`config.mk`:
```
export PLATFORM = asap7
export DESIGN_NAME = key_event_display
export DESIGN_NICKNAME = d
export VERILOG_FILES = /design/src/rtl/key_display_pkg.sv /design/src/rtl/sevenseg_decoder.sv /design/src/rtl/key_event_display.sv
export SDC_FILE = /design/constraint.sdc
export NUM_CORES = 1
export LEC_CHECK = 0
export BUFFER_PORTS_ARGS = -buffer_cell BUFx2_ASAP7_75t_R
export CAP_MARGIN = 20
export CORE_MARGIN = 0.5
export CORE_UTILIZATION = 45
export CORNER = TC
export CTS_CLUSTER_SIZE = 25
export DETAILED_ROUTE_END_ITERATION = 16
export PLACE_DENSITY = 0.74
export REMOVE_ABC_BUFFERS = 1
export SLEW_MARGIN = 20
export SYNTH_ARGS = -nofsm -noshare
export SYNTH_HDL_FRONTEND = slang
export SYNTH_HIERARCHICAL = 1
export SYNTH_MINIMUM_KEEP_SIZE = 0
export SYNTH_SLANG_ARGS = --single-unit
```
`constraint.sdc`:
```
# times in ps, capacitances in fF
create_clock -name clk -period 335 [get_ports clk]
set_clock_uncertainty 20 [all_clocks]
set_input_delay 67 -clock clk [delete_from_list [all_inputs] [get_ports clk]]
set_output_delay 67 -clock clk [all_outputs]
set_load 3 [all_outputs]
```
`src/rtl/key_display_pkg.sv`:
```
// Shared types and constants for key_event_display: mux FSM states and
// active-low seven-segment glyphs in {g,f,e,d,c,b,a} order.
package key_display_pkg;

  typedef enum logic [1:0] {
    StShowR,
    StBlankToL,
    StShowL,
    StBlankToR
  } mux_state_t;

  localparam logic [6:0] SEG_BLANK = 7'b1111111;

  // Packed so that HEX_GLYPHS[n] is the glyph for hex value n (entry 0 is rightmost).
  localparam logic [15:0][6:0] HEX_GLYPHS = {
    7'b0001110,  // F
    7'b0000110,  // E
    7'b0100001,  // d
    7'b1000110,  // C
    7'b0000011,  // b
    7'b0001000,  // A
    7'b0010000,  // 9
    7'b0000000,  // 8
    7'b1111000,  // 7
    7'b0000010,  // 6
    7'b0010010,  // 5
    7'b0011001,  // 4
    7'b0110000,  // 3
    7'b0100100,  // 2
    7'b1111001,  // 1
    7'b1000000   // 0
  };

endpackage

```
`src/rtl/sevenseg_decoder.sv`:
```
// Combinational hex to active-low seven-segment decoder, {g,f,e,d,c,b,a}.
module sevenseg_decoder
  import key_display_pkg::*;
(
  input  logic [3:0] hex,
  output logic [6:0] seg
);

  assign seg = HEX_GLYPHS[hex];

endmodule

```
`src/rtl/key_event_display.sv`:
```
// Key-event consumer: shifts digits into a two-digit history and multiplexes two
// common-anode displays with dead-time. Optional KEY_DISPLAY_BLANK_EN blanks unset digits.
module key_event_display
  import key_display_pkg::*;
#(
  parameter logic [23:0] MUX_DIVIDER  = 24'd48000,
  parameter logic [7:0]  BLANK_CYCLES = 8'd48
) (
  input  logic       clk,
  input  logic       reset,
  input  logic       valid_key,
  input  logic [3:0] digit,
  output logic [6:0] seg,
  output logic       an_left,
  output logic       an_right
);

  mux_state_t  state_q;
  logic [23:0] count_q;
  logic [23:0] limit;
  logic        valid_q;
  logic [3:0]  left_q;
  logic [3:0]  right_q;
  logic        key_event;
  logic [3:0]  sel_digit;
  logic [6:0]  glyph;
  logic        sel_vld;

  assign key_event = valid_key & ~valid_q;

`ifdef KEY_DISPLAY_BLANK_EN
  logic left_vld_q;
  logic right_vld_q;

  always_ff @(posedge clk or negedge reset) begin
    if (!reset) begin
      left_vld_q  <= 1'b0;
      right_vld_q <= 1'b0;
    end else if (key_event) begin
      left_vld_q  <= right_vld_q;
      right_vld_q <= 1'b1;
    end
  end

  assign sel_vld = (state_q == StShowL) ? left_vld_q : right_vld_q;
`else
  assign sel_vld = 1'b1;
`endif

  always_ff @(posedge clk or negedge reset) begin
    if (!reset) begin
      valid_q <= 1'b0;
      left_q  <= 4'h0;
      right_q <= 4'h0;
    end else begin
      valid_q <= valid_key;
      if (key_event) begin
        left_q  <= right_q;
        right_q <= digit;
      end
    end
  end

  always_comb begin
    limit = MUX_DIVIDER;
    if (state_q == StBlankToL || state_q == StBlankToR) begin
      limit = {16'd0, BLANK_CYCLES};
    end
  end

  // Counter restarts from zero on every phase change.
  always_ff @(posedge clk or negedge reset) begin
    if (!reset) begin
      state_q <= StShowR;
      count_q <= 24'd0;
    end else if (count_q == limit - 24'd1) begin
      count_q <= 24'd0;
      unique case (state_q)
        StShowR:    state_q <= StBlankToL;
        StBlankToL: state_q <= StShowL;
        StShowL:    state_q <= StBlankToR;
        StBlankToR: state_q <= StShowR;
        default:    state_q <= StShowR;
      endcase
    end else begin
      count_q <= count_q + 24'd1;
    end
  end

  assign an_right  = (state_q == StShowR);
  assign an_left   = (state_q == StShowL);
  assign sel_digit = an_left ? left_q : right_q;

  sevenseg_decoder u_decoder (
    .hex (sel_digit),
    .seg (glyph)
  );

  always_comb begin
    seg = SEG_BLANK;
    if ((an_left || an_right) && sel_vld) begin
      seg = glyph;
    end
  end

endmodule

```
==> reports/qor.csv <==
stage,metric,value,unit
run_status,status,finished with violations,
run_status,failing checks,negative setup slack,
floorplan,Starting Density,45.9,%
timing,Final setup viols,7,
clock_network,"Clk pin slew, worst setup/hold paths",30,ps
worst_setup_path,FF-to-FF Start,count_q[1]$_DFF_PN0_,
timing,max-slew violations,0,
yosys,Synth top area share,46.8,%
power,switch share,32.1,%
power,Peak VDD IR,1.43,mV
worst_setup_path,Critical Path Source Type,register,
power,Combinational Power Share,30.0,%
floorplan,IO Pins,16,
yosys,Synth Instances,188,
drt,"antenna viol nets, final",0,
power,Internal Power,0.160,mW
worst_setup_path,worst-case reg-to-reg path depth,5,
worst_setup_path,crit path DAT,339,ps
layout,fraction of layout cells with a size suffix above 1,38.0,%
drt,routed len/inst,1.22,microns
worst_setup_path,Worst EP required,248,ps
timing,unrepaired setup endpoints after global routing,yes,
flow_run,Max-Cap Viols,0,
power,Clk pwr share,32.1,%
timing,Final Hold Fails,0,
grt,vias in the first global route,1818,
yosys,syn avg cell area,0.151,sq um
clock_network,clock latency on the worst-skew pair,51,ps
yosys,top_reg_cell synth,DFFASRHQNx1,
timing,min Tclk post-route,426,ps
yosys,ys async rst share,100,%
min_path,Min-Delay Path Class,input port to register,
yosys,post-synth top area cell,DFFASRHQNx1,
yosys,Yosys cell types,32,
drt,DR vias,1910,
power,Pleak,29.8,nW
layout,nets,283,
min_path,Hold Path Sink,right_q[2]$_DFFE_PN0P_,
clock_network,CTS H-tree lvls,2,
grt,GRT Overall Usage,7.14,%
layout,Syn-to-layout area delta,28.1,%
worst_setup_path,R2R setup slack,14,ps
placement,hpwl dp,325,microns
drt,drc violations,0,
drt,Initial DRC Count,43,
grt,largest net degree at the start of global routing,36,
floorplan,die area,79.9,sq um
timing,Fmax,2350,MHz
placement,gpl congestion,0.528,
floorplan,total core area,61.7,sq um
min_path,hold wc startpoint,digit[2],
worst_setup_path,RR Endpoint,count_q[23]$_DFF_PN0_,
layout,Inserted Diodes,0,
clock_network,CTS Buffer Depth,2,
timing,crit share post-route,127,%
drt,DRT Pass-1 Iters,3,
clock_network,Sink Count,35,
layout,# fillers,301,
timing,Rel. slew slack,53.9,%
clock_network,CTS tree,built,
floorplan,die height,8.94,microns
clock_network,CTS Buf Count,5,
floorplan,Row Count,29,
yosys,sequential area share after synthesis,46.8,%
yosys,#FFs+latches synth,35,
grt,first-pass GRT wire length,730,microns
placement,Buffers on Ports,15,
floorplan,Die Width,8.94,microns
yosys,warnings from Yosys,33,
worst_setup_path,CP endpoint kind,primary output,
timing,Slew @ Worst Pin,147,ps
timing,setup ws final,-91.3,ps
drt,routed wire length,409,microns
power,sequential power share,37.9,%
drt,via/cell ratio,5.72,
worst_setup_path,CP max FO,8,
yosys,largest cells by area after synthesis,"DFFASRHQNx1 47%, XOR2x2 8.5%, NAND2x1 5.6%, AND3x1 5.2%, AOI21x1 4.1%",
min_path,hold path depth,2,
power,pwr/cell area,6470,nW/um^2
timing,setup_tns,-617,ps
grt,GRT overflow,0,
clock_network,Post-CTS Setup Inserts,0,
clock_network,Root Buffer Master,BUFx2,
power,Pwr Total,0.235,mW
worst_setup_path,CP Class,register to primary output,
yosys,mapped cell area,28.3,sq um
power,Psw,0.0753,mW
[routing by layer]
layer  track usage [%]  up-vias  routed length [microns]  share of wire [%]
M1                   -      783                        -                  -
M6                   0        0                        0                  0
M4                1.84       13                       20                4.9
M3                14.1       62                      208                 51
M2                16.6     1052                      167                 41
M5                2.52        0                       12                2.9
M7                   0        -                        0                  0
[metrics by stage]
stage	worst slack, ps	util, %	hold slack, ps	instance area [sq um]	std cells
after floorplan	-79.4	-	25.8	29.4	217
after global placement	-34.5	57.3	46.7	35.4	326
after detailed placement	-37.0	57.3	46.0	35.4	326
after CTS	-92.2	58.8	11.8	36.3	334
after global routing	-103	58.8	9.01	36.3	334
final	-91.3	58.8	14.3	36.3	334
[worst max-delay path, cell delays in order, from the launching register on]
cell and delay (ps):
DFFASRHQNx1 68, INVx2 18, BUFx6f 20, AND3x1 26, AOI21x1 26, AND2x2 38
AO21x1 23, AO22x2 25, INVx1 9, NAND2x1 9, BUFx2 25
[timing repair]
| action | in CTS | in global routing |
|---|---|---|
| endpoints found under the hold margin | 1 | 0 |
| pin swaps | 7 | 1 |
| hold buffers | 1 | 0 |
| gates resized for setup | 8 | 0 |
| endpoints found under the setup margin | 7 | 7 |
[cell usage in the layout (no fill, tap or decap), types with 2 or more instances in the layout]
cell type / instances
BUFx3: 41
DFFASRHQNx1: 35
TIEHIx1: 35
NAND2x1: 18
AND3x1: 17
XOR2x2: 15
BUFx2: 15
OR3x1: 12
AND2x2: 12
INVx1: 11
AOI21x1: 10
OAI21x1: 8
OR4x1: 7
AO21x1: 7
OR2x2: 4
AND4x1: 4
OA21x2: 4
INVx2: 3
OR5x1: 2
NOR2x1: 2
[area by class of cell]
class / instances / area [sq um] / area share [%]
tie: 35 / 1.53 / 4.22
inverter: 15 / 0.744 / 2.05
timing repair buffer: 52 / 4.46 / 12.3
multi-input combinational: 132 / 13.9 / 38.2
tap: 58 / 1.69 / 4.66
sequential: 35 / 13.3 / 36.5
clock buffer: 7 / 0.744 / 2.05
[logic make-up after synthesis]
kind of cell             after synthesis  share of synthesized area [%]
adder cells (fa/ha/maj)                1                          0.463
XOR/XNOR                              16                           9.05
AND/OR/NAND/NOR                       81                           26.1
buffers and inverters                 20                           4.12
flip-flops                            35                           46.8
AO/OA/AOI/OAI                         34                           13.3
other                                  1                          0.154
[cells in the mapped netlist, drive strengths merged (4+ instances only)]
cell	number
DFFASRHQN	35
NAND2	18
AND3	17
INV	15
XOR2	15
AND2	13
OR3	13
AOI21	10
AO21	8
OAI21	8
OR4	8
BUF	5
AND4	4
OA21	4
OR2	4
[how the worst max path moves through the flow]
stage                            from     end  depth (start not counted)
2_1_floorplan  state_q[0]$_DFFE_PN0P_  seg[6]                          8
3_3_place_gp   state_q[1]$_DFFE_PN0P_  seg[4]                         10
3_5_place_dp   state_q[1]$_DFFE_PN0P_  seg[0]                         10
4_1_cts        state_q[1]$_DFFE_PN0P_  seg[4]                         10
5_1_grt        state_q[1]$_DFFE_PN0P_  seg[0]                         10
6_report       state_q[1]$_DFFE_PN0P_  seg[4]                         10
[sequential cells by signal, indices dropped and copies added (netlist names)]
| register | cells |
|---|---|
| count_q | 24 |
| right_q | 4 |
| left_q | 4 |
| state_q | 2 |
| valid_q | 1 |
[power groups by stage]
| stage | Sequential, mW | Clock (mW) | Combinational (mW) |
|---|---|---|---|
| 3_5_place_dp | 0.0918 | 0 | 0.0682 |
| 4_1_cts | 0.0890 | 0.0767 | 0.0706 |
| 6_report | 0.0891 | 0.0753 | 0.0705 |
| 2_1_floorplan | 0.0923 | 0 | 0.0435 |
| 3_3_place_gp | 0.0917 | 0 | 0.0680 |
| 5_1_grt | 0.0893 | 0.0800 | 0.0741 |
(Power assumes the default switching activity.)
